## config.mk

```make
export PLATFORM = ihp-sg13g2
export DESIGN_NAME = display_sel_ctrl
export DESIGN_NICKNAME = d
export VERILOG_FILES = /design/src/rtl/display_sel_ctrl.sv
export SDC_FILE = /design/constraint.sdc
export NUM_CORES = 1
export LEC_CHECK = 0
export BUFFER_PORTS_ARGS = -buffer_cell sg13g2_buf_4
export CAP_MARGIN = 20
export CORE_MARGIN = 25
export CORE_UTILIZATION = 50
export CTS_CLUSTER_SIZE = 6
export DETAILED_ROUTE_END_ITERATION = 16
export GPL_TIMING_DRIVEN = 0
export PLACE_DENSITY = 0.71
export SLEW_MARGIN = 30
export SYNTH_ARGS = -nofsm -noshare
export SYNTH_HDL_FRONTEND = slang
export SYNTH_SLANG_ARGS = --single-unit
```

## constraint.sdc

```tcl
create_clock -name clk -period 1.2 [get_ports clk]
set_input_delay 0.12 -clock clk [delete_from_list [all_inputs] [get_ports clk]]
set_output_delay 0.12 -clock clk [all_outputs]
set_load 0.1 [all_outputs]
```

## src/rtl/display_sel_ctrl.sv

```systemverilog
// display_sel_ctrl: pushbutton front end for the 7-segment debug display.
// Synchronises and debounces the next/prev/reg buttons, turns accepted
// presses into one-cycle pulses, and drives the wrapping view selector and
// register index consumed by the display path.
// Optional feature: define AUTOSCAN_EN to make sel auto-advance every
// AUTOSCAN_CYCLES cycles of press inactivity.
module display_sel_ctrl #(
   parameter int DEBOUNCE_CYCLES = 500000,
   parameter int NUM_VIEWS       = 6,
   parameter int AUTOSCAN_CYCLES = 50000000
) (
   input  logic       clk,
   input  logic       rst,
   input  logic       btn_next_raw,
   input  logic       btn_prev_raw,
   input  logic       btn_reg_raw,
   output logic [2:0] sel,
   output logic [4:0] reg_idx,
   output logic       sel_changed
);

   // Views in display order; only the first NUM_VIEWS are reachable.
   typedef enum logic [2:0] {
      VIEW_PC_LO   = 3'd0,
      VIEW_PC_HI   = 3'd1,
      VIEW_REG_LO  = 3'd2,
      VIEW_REG_HI  = 3'd3,
      VIEW_INSN_LO = 3'd4,
      VIEW_INSN_HI = 3'd5,
      VIEW_AUX6    = 3'd6,
      VIEW_AUX7    = 3'd7
   } view_t;

   localparam int             CW        = $clog2(DEBOUNCE_CYCLES);
   localparam logic [CW-1:0]  DB_LAST   = CW'(DEBOUNCE_CYCLES - 1);
   localparam view_t          VIEW_LAST = view_t'(3'(NUM_VIEWS - 1));

   // Elaboration-time guards on the parameter ranges the logic relies on.
   if (DEBOUNCE_CYCLES < 2) begin : g_bad_debounce
      $error("display_sel_ctrl: DEBOUNCE_CYCLES must be at least 2");
   end
   if (NUM_VIEWS < 1 || NUM_VIEWS > 8) begin : g_bad_views
      $error("display_sel_ctrl: NUM_VIEWS must be in 1..8");
   end
   if (AUTOSCAN_CYCLES < 1) begin : g_bad_autoscan
      $error("display_sel_ctrl: AUTOSCAN_CYCLES must be positive");
   end

   // Button vector layout: bit 0 next, bit 1 prev, bit 2 reg.
   logic [2:0]    raw;
   logic [2:0]    sync1;
   logic [2:0]    sync2;
   logic [2:0]    deb;
   logic [2:0]    deb_d;
   logic [2:0]    armed;
   logic [2:0]    press;
   logic [CW-1:0] db_cnt [3];

   logic          any_press;
   logic          auto_tick;

   view_t         state;
   view_t         state_next;
   logic [4:0]    reg_next;
   logic          changed;

   assign raw       = {btn_reg_raw, btn_prev_raw, btn_next_raw};
   assign any_press = |press;

   // Two-flop synchronisers bring the asynchronous buttons into the clk domain.
   always_ff @(posedge clk) begin
      if (rst) begin
         sync1 <= '0;
         sync2 <= '0;
      end else begin
         sync1 <= raw;
         sync2 <= sync1;
      end
   end

   // Debouncers: accept a new level only after it has been stable long enough.
   // A button is only armed once it has been seen released for a full debounce
   // window, so a button held through reset cannot generate a press.
   always_ff @(posedge clk) begin
      if (rst) begin
         deb   <= '0;
         armed <= '0;
         for (int i = 0; i < 3; i++) begin
            db_cnt[i] <= '0;
         end
      end else begin
         for (int i = 0; i < 3; i++) begin
            if (sync2[i] != deb[i]) begin
               if (db_cnt[i] == DB_LAST) begin
                  deb[i]    <= sync2[i];
                  db_cnt[i] <= '0;
                  if (!sync2[i]) begin
                     armed[i] <= 1'b1;
                  end
               end else begin
                  db_cnt[i] <= db_cnt[i] + CW'(1);
               end
            end else if (!armed[i] && !sync2[i]) begin
               if (db_cnt[i] == DB_LAST) begin
                  armed[i]  <= 1'b1;
                  db_cnt[i] <= '0;
               end else begin
                  db_cnt[i] <= db_cnt[i] + CW'(1);
               end
            end else begin
               db_cnt[i] <= '0;
            end
         end
      end
   end

   // Registered rising-edge detect on the debounced levels gives press pulses.
   always_ff @(posedge clk) begin
      if (rst) begin
         deb_d <= '0;
         press <= '0;
      end else begin
         deb_d <= deb;
         press <= deb & ~deb_d & armed;
      end
   end

`ifdef AUTOSCAN_EN
   localparam int            AW        = (AUTOSCAN_CYCLES > 1) ? $clog2(AUTOSCAN_CYCLES) : 1;
   localparam logic [AW-1:0] AUTO_LAST = AW'(AUTOSCAN_CYCLES - 1);

   logic [AW-1:0] auto_cnt;

   // Free-running auto-advance timer, restarted by any accepted press.
   always_ff @(posedge clk) begin
      if (rst) begin
         auto_cnt <= '0;
      end else if (any_press || auto_cnt == AUTO_LAST) begin
         auto_cnt <= '0;
      end else begin
         auto_cnt <= auto_cnt + AW'(1);
      end
   end

   assign auto_tick = (auto_cnt == AUTO_LAST) && !any_press;
`else
   assign auto_tick = 1'b0;
`endif

   // View/register state register; sel_changed is the registered change flag.
   always_ff @(posedge clk) begin
      if (rst) begin
         state       <= VIEW_PC_LO;
         reg_idx     <= '0;
         sel_changed <= 1'b0;
      end else begin
         state       <= state_next;
         reg_idx     <= reg_next;
         sel_changed <= changed;
      end
   end

   // Next view and register index; opposing next/prev cancel, and register
   // stepping is gated on the view in effect before this update.
   always_comb begin
      state_next = state;
      reg_next   = reg_idx;
      changed    = 1'b0;

      if ((press[0] || auto_tick) && !press[1]) begin
         state_next = (state == VIEW_LAST) ? VIEW_PC_LO : view_t'(state + 3'd1);
      end else if (press[1] && !(press[0] || auto_tick)) begin
         state_next = (state == VIEW_PC_LO) ? VIEW_LAST : view_t'(state - 3'd1);
      end

      if (press[2] && (state == VIEW_REG_LO || state == VIEW_REG_HI)) begin
         reg_next = reg_idx + 5'd1;
      end

      changed = (state_next != state) || (reg_next != reg_idx);
   end

   assign sel = state;

endmodule

```

Yosys cells after proc, flatten, opt, wreduce, memory -nomap -nowiden
Memory sizes are Yosys's and may differ from the RTL's.
Cells that the tools add are included.
{ "totals": {"register_bits": 27, "ramBits": 57, "out_inout_bits": 9, "word_cells": 175, "mem_count": 1} }
{ "mem_list": {"columns": ["memory", "depth", "width", "read_ports", "rd_ports_with_merged_regs", "wr", "line", "rtl"], "rows": [
  ["db_cnt", 3, 19, 3, 0, 3, "57", "logic [CW-1:0] db_cnt [3];"]
]} }
{ "classes": {"addsub": 6, "eq_ne": 14, "mux": 97, "n_bitwise": 18, "n_reduce_logical": 26} }
{ "op_table": {"columns": ["op", "count"], "rows": [
  ["$mux 19", 15],
  ["$mux 1", 77],
  ["$add 19x1->19 const B", 3],
  ["$eq 19x19->1 const B", 3],
  ["$or 1x1->1", 15],
  ["$mux 3", 4],
  ["$reduce_and 3->1", 3],
  ["$logic_not 1->1", 8],
  ["$and 3x3->3", 2],
  ["$eq 3x2->1 const B", 2],
  ["$logic_and 1x1->1", 6],
  ["$ne 2x2->1 const B", 3],
  ["$reduce_and 2->1", 3],
  ["$reduce_bool 2->1", 3],
  ["$add 5x1->5 const B", 1],
  ["$mux 5", 1],
  ["$ne 5x5->1", 1],
  ["$add 3x1->3 const B", 1],
  ["$eq 3x3->1 const B", 1],
  ["$logic_not 3->1", 1],
  ["$ne 1x1->1", 3],
  ["$ne 3x3->1", 1],
  ["$not 3->3", 1],
  ["$sub 3x1->3 const B", 1],
  ["$logic_or 1x1->1", 2]
]} }

Longest topological paths before layout
Gate-level depths: netlist of the first run.
An unclocked memory read counts as a cell.
{ "logic_depth": {"depth_word": 11, "mapped_depth": 8, "ltp_nobuf": 4} }

Worst setup path after synthesis of the first run
Ideal clock, no wire load.
{ "synth_timing": {"kind": "register to register", "startpoint": "register state[1], in the netlist sel[1]", "endpoint": "register reg_idx[4]", "setup_ns": 0.123, "t_arrival_ns": 1.077, "required_time_ns": 1.077, "setup_slack_ns": 0.000, "stages_incl_launch_ff": 6, "path_buffers": 1, "path_cell_list": "dfrbpq_1 nand3b_1 buf_1 nor4_1 xnor2_1 nor2_1"} }
{ "synth_via": {"elab_chain_len": 4} }
{ "synth_lines": {"columns": ["item", "line", "rtl"], "rows": [
  ["start, declared", "62", "view_t state;"],
  ["start signal, assigned", "157", "state <= state_next;"],
  ["$eq 3x2->1", "176", "if (press[2] && (state == VIEW_REG_LO || state == VIEW_REG_HI)) begin"],
  ["$logic_or 1x1->1 *", "176", null],
  ["$logic_and 1x1->1 *", "176", null],
  ["$mux 5 *", "176", null],
  ["end signal, assigned", "158", "reg_idx <= reg_next;"],
  ["end, declared", "18", "output logic [4:0] reg_idx,"]
]} }
Every way passes the cells marked *; elsewhere a longest branch is shown, timed or not.
A chain may end at the register's enable or synchronous reset.

==> results of run 1 <==
==> through the flow <==
stage               power (mW)  util (%)  TNS [ps]  cells  instance area, um2
global route              5.95      64.7      -139    622                9770
CTS                       5.79      63.0         0    602                9510
global placement          4.00      57.4      -699    537                8660
detailed placement        4.01      58.0     -8620    551                8760
floorplan                 3.98         -         0    524                8470
finish                    5.77      64.7         0    622                9770
==> critical path, delay by kind of cell (launching register included) <==
family | cells | cell delay [ps]
buf+inv | 3 | 330
flops | 1 | 200
mux | 1 | 170
simple gates | 3 | 380
==> cells by family (layout without fill, tap and decap cells) <==
family / after synthesis / after routing / share of synthesized area, %
mux: 9 / 9 / 2.08
buf+inv: 54 / 152 / 6.71
xor+xnor: 52 / 52 / 9.59
flops: 84 / 84 / 52.3
compound gates: 22 / 22 / 2.67
simple gates: 219 / 219 / 26.6
other cells: 1 / 84 / 0.0922
==> registers in the layout, summed over array words and instances (netlist names) <==
signal,count
press,3
sync1,3
sel_changed,1
sel,3
db_cnt,57
deb_d,3
reg_idx,5
deb,3
sync2,3
armed,3
==> power groups by stage <==
stage               Sequential, mW  Clock, mW  Combinational [mW]
floorplan                     3.88          0              0.0978
global route                  3.85       1.94               0.166
finish                        3.85       1.77               0.148
detailed placement            3.88          0               0.130
CTS                           3.85       1.80               0.141
global placement              3.88          0               0.120
==> per-layer routing <==
metal   vias to the layer above  routed length, um  global-route usage (%)
Metal5                        -                  0                       0
Metal4                        0                233                       0
Metal3                       53               4580                    7.61
Metal2                     1473               7130                    14.1
Metal1                     1841                  -                       -
==> area by class of cell <==
type	count	area share, %
inverters	19	1.06
plain buffers	27	3.47
repair buffers	77	8.08
clock inverters	12	0.669
tie cells	84	6.24
multi-input cells	302	33.9
flip-flops and latches	84	42.6
clock buffers	17	4.01
==> worst max path at each step <==
| stage | from | cells past startpoint | endpoint | slack, ps |
|---|---|---|---|---|
| after floorplan | sel[1] | 5 | reg_idx[4] | 0.07 |
| final | db_cnt[0][0] | 7 | db_cnt[0][18] | 0.8 |
| after detailed placement | db_cnt[1][0] | 10 | db_cnt[1][8] | -290 |
| after CTS | db_cnt[0][6] | 6 | db_cnt[0][17] | 2 |
| after global routing | db_cnt[0][0] | 7 | db_cnt[0][18] | -50 |
| after global placement | db_cnt[2][5] | 5 | db_cnt[2][17] | -110 |
==> cells in the mapped netlist, drive strengths merged (7+ instances only) <==
cell and instances:
dfrbpq 84, nor3 48, nor2 45, xnor2 40, buf 35, nor4 25, nor2b 23, inv 19
nand4 19, nand3 18, a21oi 12, nand2 12, xor2 12, mux2 9, and2 8, o21ai 7
==> timing repair <==
action | in CTS | in global routing
endpoints found under the setup margin | 46 | 53
setup buffers | 22 | 27
resized for setup | 24 | 34
hold buffers | 3 | 0
pin swaps | 11 | 21
endpoints found under the hold margin | 3 | 0
==> impl_metrics.csv, run 1 <==
group,metric,value,unit
outcome,status,"finished with violations",
outcome,violations,"fanout limit",
clock_tree,cts_num_sinks,84,
timing,fin_hold_ws,87.9,ps
route,wl,11900,um
timing,max_slew.worst_pin.slew,236,ps
route,drt_iter0_drc,165,
final_layout,nets,617,
clock_tree,cts_tree,"done",
yosys,yosys.area.top_type,"dfrbpq_1",
route,drc_errors,0,
final_layout,syn_to_final_growth,24.1,%
clock_tree,ctsLongestPathBuffers,2,
worst_setup_path,critPathRequiredTime,1410,ps
global_routing,first_global_vias,3335,
power,ir_drop,13.1,mV
power,cellLeakagePower,385,nW
yosys,ys.flop_type,"dfrbpq_1",
power,p_comb_share,2.6,%
route,drt-vias-per-instance,5.41,
worst_setup_path,critPathArrivalTime,1410,ps
route,firstDrtPassIters,4,
clock_tree,clk_latency,340,ps
yosys,synth_seq_cells,84,
worst_setup_path,end_kind,"flop",
hold_path,hp-class,"in2reg",
final_layout,register_area,4160,um2
clock_tree,cts_made_buffers,17,
yosys,ys_seq_area_share,52.3,%
yosys,synth_area_leaders,"dfrbpq_1, xnor2_1, nor3_1",
worst_setup_path,cp_common_cell,"buf_2",
global_routing,gr-total-overflow,0,
die,ios,14,
worst_setup_path,crit_path_max_fanout,5,
power,p_clk_share,30.7,%
worst_setup_path,cp_slowest_cell,"dfrbpq_2",
power,p_int,4.93,mW
timing,setup_violations,0,
timing,rsz0062_at_grt,"yes",
timing,fin_crit,1200,ps
global_routing,grt_max_degree,17,
placed_design,routabilityCongestion,0.462,
worst_setup_path,r2r-start,"db_cnt[0][0]",
die,die-height,175,um
global_routing,grt_first_pass_wirelength,19200,um
final_layout,n_antenna_cell,0,
placed_design,dp_slack,-293,ps
yosys,synthesis.area,7870,um2
timing,fin_skew,3.30,ps
clock_tree,clk_pin_slew,40,ps
placed_design,place.port_buffers,13,
worst_setup_path,cpPeakStageDelay,200,ps
yosys,ys_warn_count,1,
yosys,synth_cell_type_count,35,
power,switching_share,14.6,%
run,cap_violations,0,
timing,report.final.slew_viol_count,0,
worst_setup_path,timing.rr.end,"db_cnt[0][18]",
power,p_switching,0.842,mW
clock_tree,htreeDepth,4,
worst_setup_path,ff2ff_path_depth,7,
die,taps,0,
final_layout,mostFrequentLayoutCells,"tiehi, dfrbpq_1, buf_1, nor2_1, nor3_1",
final_layout,n_fill_cell,749,
hold_path,holdCritStartpoint,"rst",
route,wl_per_cell,19.2,um
final_layout,multi_input_area,3310,um2
die,die_w,175,um
final_layout,final_layout_size_suffix_gt1_share,17.5,%
timing,relSlewSlack,90.6,%
power,seqPwrFrac,66.7,%
die,rows,32,
worst_setup_path,critPathKind,"reg2reg",
final_layout,final_common_cell,"tiehi",
route,ant_nets,0,
hold_path,min_path_cells,4,
hold_path,hold_path_end,"db_cnt[1][3]",
route,num_vias,3367,
yosys,synth.avg_cell_area,17.8,um2
global_routing,antenna_found_initial,0,
timing,drv_fanout,1,
die,dieArea,30800,um2
die,coreArea,15100,um2
worst_setup_path,regToRegSetupSlack,0.8,ps
yosys,synth_top_cell_area_share,52.3,%
worst_setup_path,cp-start-kind,"flop",
clock_tree,clock-root-buffer,"buf_4",
global_routing,gr-usage-all-layers,5.24,%
power,power.density,591,nW/um2
placed_design,dpl.hpwl,8160,um
timing,finalCritPeriodShare,99.9,%
timing,finalHoldViolations,0,
yosys,postSynthCellCount,441,
die,start_util,52.1,%
worst_setup_path,path_cells,"nand4_1 > buf_2 > buf_8 > nor4_2 > buf_2 > mux2_1 > nor3_2",
timing,fmax,834,MHz
timing,setup_ws,0.812,ps
Note: power is estimated with default switching activity, not from simulation.
==> run 2, diff against run 1 <==
--- a/config.mk
+++ b/config.mk
@@ -5,7 +5,7 @@
 export SDC_FILE = /design/constraint.sdc
 export NUM_CORES = 1
 export LEC_CHECK = 0
-export BUFFER_PORTS_ARGS = -buffer_cell sg13g2_buf_4
+export BUFFER_PORTS_ARGS = -buffer_cell sg13g2_buf_2
 export CAP_MARGIN = 20
 export CORE_MARGIN = 25
 export CORE_UTILIZATION = 50
@@ -13,7 +13,7 @@
 export DETAILED_ROUTE_END_ITERATION = 16
 export GPL_TIMING_DRIVEN = 0
 export PLACE_DENSITY = 0.71
-export SLEW_MARGIN = 30
+export SLEW_MARGIN = 20
 export SYNTH_ARGS = -nofsm -noshare
 export SYNTH_HDL_FRONTEND = slang
 export SYNTH_SLANG_ARGS = --single-unit
==> run 2 against run 1 <==
  * Critical path depth shrank 1
  * Final area is 1.3% higher
  * Largest power group unchanged
  * Largest cell class unchanged
  * Sequential power about the same
  * The flow finishes with violations (fanout limit, setup timing)
  * Sequential cell count unchanged
  * Hold slack got worse by 6.3 ps
==> impl_metrics.csv, run 2 (synthesized netlist as in run 1, its figures left out) <==
group,metric,value,unit
outcome,status,"finished with violations",
outcome,violations,"fanout limit, setup timing",
timing,fin_crit,1210,ps
global_routing,grt_first_pass_wirelength,19500,um
route,ant_nets,0,
die,dieArea,30800,um2
worst_setup_path,cp_common_cell,"nor4_2",
global_routing,grt_max_degree,17,
worst_setup_path,path_cells,"buf_8 > nand4_1 > nor4_2 > buf_2 > mux2_1 > nor4_2",
final_layout,reg_top3,"db_cnt x57, reg_idx x5",
timing,drv_fanout,1,
die,coreArea,15100,um2
worst_setup_path,critPathKind,"reg2reg",
route,wl_per_cell,19.3,um
placed_design,place.port_buffers,13,
clock_tree,cts_made_buffers,17,
clock_tree,clock-root-buffer,"buf_4",
global_routing,gr-usage-all-layers,5.32,%
final_layout,final_common_cell,"tiehi",
route,drt_iter0_drc,215,
final_layout,mostFrequentLayoutCells,"tiehi, buf_1, dfrbpq_1, nor3_1, xnor2_1",
route,num_vias,3480,
placed_design,routabilityCongestion,0.462,
global_routing,antenna_found_initial,0,
worst_setup_path,cpPeakStageDelay,190,ps
route,drt-vias-per-instance,5.48,
worst_setup_path,cp-start-kind,"flop",
die,start_util,52.1,%
global_routing,first_global_vias,3409,
power,ir_drop,7.29,mV
worst_setup_path,cp_num_buf_inv,2,
timing,setup_violations,1,
power,cellLeakagePower,386,nW
final_layout,nets,630,
route,firstDrtPassIters,4,
timing,rsz0062_at_grt,"yes",
die,taps,0,
clock_tree,cts_num_sinks,84,
placed_design,dpl.hpwl,8150,um
placed_design,placed_cell_area,8690,um2
timing,finalCritPeriodShare,101,%
run,cap_violations,0,
final_layout,syn_to_final_growth,25.7,%
die,ios,14,
final_layout,n_antenna_cell,0,
final_layout,final_area,9890,um2
clock_tree,cts_tree,"done",
timing,report.final.slew_viol_count,0,
clock_tree,htreeDepth,4,
worst_setup_path,crit_path_max_fanout,7,
clock_tree,clk_pin_slew,40,ps
timing,relSlewSlack,91.2,%
timing,finalHoldViolations,0,
timing,setup_ws,-13.2,ps
die,rows,32,
clock_tree,clk_latency,340,ps
final_layout,largest_register_ffs,57,
die,die_w,175,um
worst_setup_path,critPathRequiredTime,1390,ps
worst_setup_path,critPathTopFamily,"simple AND/OR/NAND/NOR gates",
hold_path,hp-class,"in2reg",
timing,fmax,824,MHz
final_layout,n_fill_cell,714,
route,wl,12300,um
clock_tree,ctsLongestPathBuffers,2,
route,drc_errors,0,
worst_setup_path,end_kind,"flop",
worst_setup_path,critPathArrivalTime,1410,ps
timing,fin_hold_ws,81.6,ps
final_layout,final_layout_size_suffix_gt1_share,18.6,%
worst_setup_path,cp_slowest_cell,"dfrbpq_1",
timing,max_slew.worst_pin.slew,221,ps
power,power.density,587,nW/um2
timing,fin_skew,2.70,ps
die,die-height,175,um
final_layout,regMostFlops,"db_cnt",
global_routing,gr-total-overflow,0,
==> run 2: cell count changes in the layout (fill, tap and decap cells not counted), sizes merged <==
cell  previous run  this run
buf            118       131
==> run 2: metrics by stage <==
step	cells	setup WS (ps)	TNS [ps]	total power, mW	util [%]
after CTS	599	0.675	0	5.81	62.6
after global placement	537	-112	-852	4.00	56.9
final	635	-13.2	-13.2	5.80	65.5
after detailed placement	551	-331	-9600	4.01	57.6
after floorplan	524	0.0716	0	3.98	-
after global routing	635	-93.0	-1110	5.99	65.5
==> run 2: report_power, final <==
group	internal, mW	switching (mW)
logic	0.0747	0.0918
clock network	1.04	0.754
registers	3.83	0.0186
==> run 2: layer usage <==
layer / routed length (um) / up-vias / track usage (%)
Metal1: - / 1862 / -
Metal2: 7180 / 1559 / 14.3
Metal3: 4880 / 59 / 7.73
Metal4: 222 / 0 / 0
Metal5: 0 / - / 0
==> run 2: worst min-delay path: cells and delay by family <==
| kind | cells | cell delay [ps] |
|---|---|---|
| compound gates | 2 | 120 |
| buf+inv | 1 | 70 |
| simple gates | 1 | 70 |
==> run 2: area by class of cell <==
cell class	instances	area (um2)	share of cell area (%)
sequential	84	4150	42.0
multi-input combinational	302	3330	33.7
timing repair buffer	89	885	8.95
tie	84	610	6.16
clock buffer	17	392	3.96
buffer	28	348	3.52
inverter	19	103	1.05
clock inverter	12	65.3	0.660
==> run 2: final timing paths <==
check,cells past startpoint,start,to,slack (ps)
max reg2reg,6,db_cnt[2][9],db_cnt[2][17],-10
min reg2reg,1,deb_d[0],press[0],250
min,4,rst,db_cnt[1][3],80
max,6,db_cnt[2][9],db_cnt[2][17],-10
==> run 2: timing repair <==
action / in CTS / in global routing
setup buffers: 19 / 40
endpoints found under the hold margin: 3 / 0
pin swaps: 12 / 30
gates cloned: 0 / 0
resized for setup: 29 / 45
endpoints found under the setup margin: 46 / 44
hold buffers: 3 / 0
==> run 3, diff against run 2 <==
--- a/config.mk
+++ b/config.mk
@@ -12,7 +12,7 @@
 export CTS_CLUSTER_SIZE = 6
 export DETAILED_ROUTE_END_ITERATION = 16
 export GPL_TIMING_DRIVEN = 0
-export PLACE_DENSITY = 0.71
+export PLACE_DENSITY = 0.67
 export SLEW_MARGIN = 20
 export SYNTH_ARGS = -nofsm -noshare
 export SYNTH_HDL_FRONTEND = slang
==> run 3 against run 2 <==
  * The flow finishes with violations (fanout limit)
  * Non-clock buffer count down 12
  * Register-to-register slack better by 40 ps
  * Clock power about the same
  * Global-route usage about the same
  * Sequential power about the same
  * Critical path depth unchanged
  * Routed wire length down 3.2%
  * Clock skew up 1.2 ps
  * Hold slack worse by 36 ps
  * Power down 0.62%
  * Largest cell class unchanged
==> impl_metrics.csv, run 3 (synthesized netlist as in run 1, its figures left out) <==
group,metric,value,unit
outcome,status,"finished with violations",
outcome,violations,"fanout limit",
die,coreArea,15100,um2
timing,drv_fanout,1,
final_layout,multi_input_area,3310,um2
timing,setup_ws,30.8,ps
placed_design,dpl.hpwl,8150,um
clock_tree,clk_latency,340,ps
global_routing,antenna_found_initial,0,
clock_tree,ctsLongestPathBuffers,2,
final_layout,n_antenna_cell,0,
die,start_util,52.1,%
route,ant_nets,0,
clock_tree,htreeDepth,4,
worst_setup_path,critPathKind,"reg2reg",
die,taps,0,
timing,setup_violations,0,
hold_path,hp-class,"in2reg",
global_routing,use_metal2,13.9,%
clock_tree,cts_num_sinks,84,
final_layout,nets,618,
timing,report.final.slew_viol_count,0,
route,drt_iter0_drc,225,
worst_setup_path,critPathRequiredTime,1390,ps
final_layout,mostFrequentLayoutCells,"tiehi, dfrbpq_1, buf_1, nor2_1, nor3_1",
global_routing,grt_util_metal4,0,%
timing,finalHoldViolations,0,
power,cellLeakagePower,385,nW
worst_setup_path,cp-start-kind,"flop",
timing,tns,0,ps
placed_design,place.port_buffers,13,
worst_setup_path,end_kind,"flop",
final_layout,final_common_cell,"tiehi",
clock_tree,cts_made_buffers,17,
clock_tree,clock-root-buffer,"buf_4",
global_routing,grt_max_degree,17,
timing,fin_skew,3.90,ps
final_layout,syn_to_final_growth,23.6,%
global_routing,gr-total-overflow,0,
timing,relSlewSlack,91.3,%
placed_design,dp_slack,-344,ps
final_layout,reg_top3,"db_cnt x57, reg_idx x5",
global_routing,grt_busiest_layer,"Metal2",
power,ir_drop,21.5,mV
final_layout,final_layout_size_suffix_gt1_share,18.8,%
clock_tree,clk_pin_slew,40,ps
worst_setup_path,crit_path_max_fanout,4,
timing,max_slew.worst_pin.slew,219,ps
route,drc_errors,0,
global_routing,first_global_vias,3245,
final_layout,regMostFlops,"db_cnt",
die,dieArea,30800,um2
die,die_w,175,um
die,die-height,175,um
final_layout,register_area,4160,um2
global_routing,grt_first_pass_wirelength,19300,um
timing,fmax,855,MHz
die,ios,14,
clock_tree,cts_tree,"done",
die,rows,32,
placed_design,routabilityCongestion,0.464,
route,num_vias,3350,
route,firstDrtPassIters,4,
final_layout,largest_register_ffs,57,
timing,finalCritPeriodShare,97.4,%
worst_setup_path,critPathArrivalTime,1360,ps
final_layout,n_fill_cell,766,
global_routing,gr-usage-all-layers,5.28,%
run,cap_violations,0,
global_routing,use_metal3,7.89,%
timing,rsz0062_at_grt,"yes",
power,power.density,593,nW/um2
route,wl_per_cell,19.1,um
route,wl,11900,um
route,drt-vias-per-instance,5.38,
timing,fin_crit,1170,ps
-- run 3: critical path: stages, from the launching register on --
cell	delay, ps
dfrbpq_2	200
nand4_1	120
buf_4	110
nor4_2	130
buf_2	130
mux2_1	180
nor4_2	160
-- run 3: where the power goes --
group	switching [mW]	total (mW)	internal [mW]
Combinational	0.0819	0.144	0.0621
Clock	0.736	1.77	1.04
Sequential	0.0212	3.85	3.83
-- run 3: worst paths after layout --
| path | start | endpoint | slack, ps | depth (start not counted) |
|---|---|---|---|---|
| worst max register to register | db_cnt[2][4] | db_cnt[2][17] | 30 | 6 |
| worst min-delay path | rst | deb_d[2] | 50 | 3 |
| worst max-delay path | db_cnt[2][4] | db_cnt[2][17] | 30 | 6 |
| worst min register to register | deb_d[0] | press[0] | 240 | 1 |
-- run 3: what timing repair did --
action,CTS,global route
pin swaps,11,20
setup endpoints to repair,46,49
resized for setup,29,41
hold buffers,3,0
endpoints found under the hold margin,3,0
setup buffers,14,33
-- run 3: layout make-up --
type | instances | area share, %
repair buffers | 77 | 7.84
tie cells | 84 | 6.27
clock inverters | 12 | 0.672
multi-input cells | 302 | 34.1
flip-flops and latches | 84 | 42.7
inverters | 19 | 1.06
plain buffers | 28 | 3.30
clock buffers | 17 | 4.03
-- run 3: layer usage --
metal   routed length (um)  share of wire (%)
Metal2                6720                 56
Metal3                4740                 40
Metal4                 437                3.7
Metal5                   0                  0
-- run 3: through the flow --
| step | util (%) | instances | power, mW | instance area, um2 | hold WS [ps] |
|---|---|---|---|---|---|
| after floorplan | - | 524 | 3.98 | 8470 | 210 |
| after global placement | 56.9 | 537 | 4.00 | 8590 | 234 |
| after detailed placement | 57.6 | 551 | 4.01 | 8690 | 237 |
| after CTS | 62.2 | 593 | 5.81 | 9390 | 37.1 |
| after global routing | 64.4 | 623 | 5.96 | 9730 | 51.9 |
| final | 64.4 | 623 | 5.77 | 9730 | 45.5 |
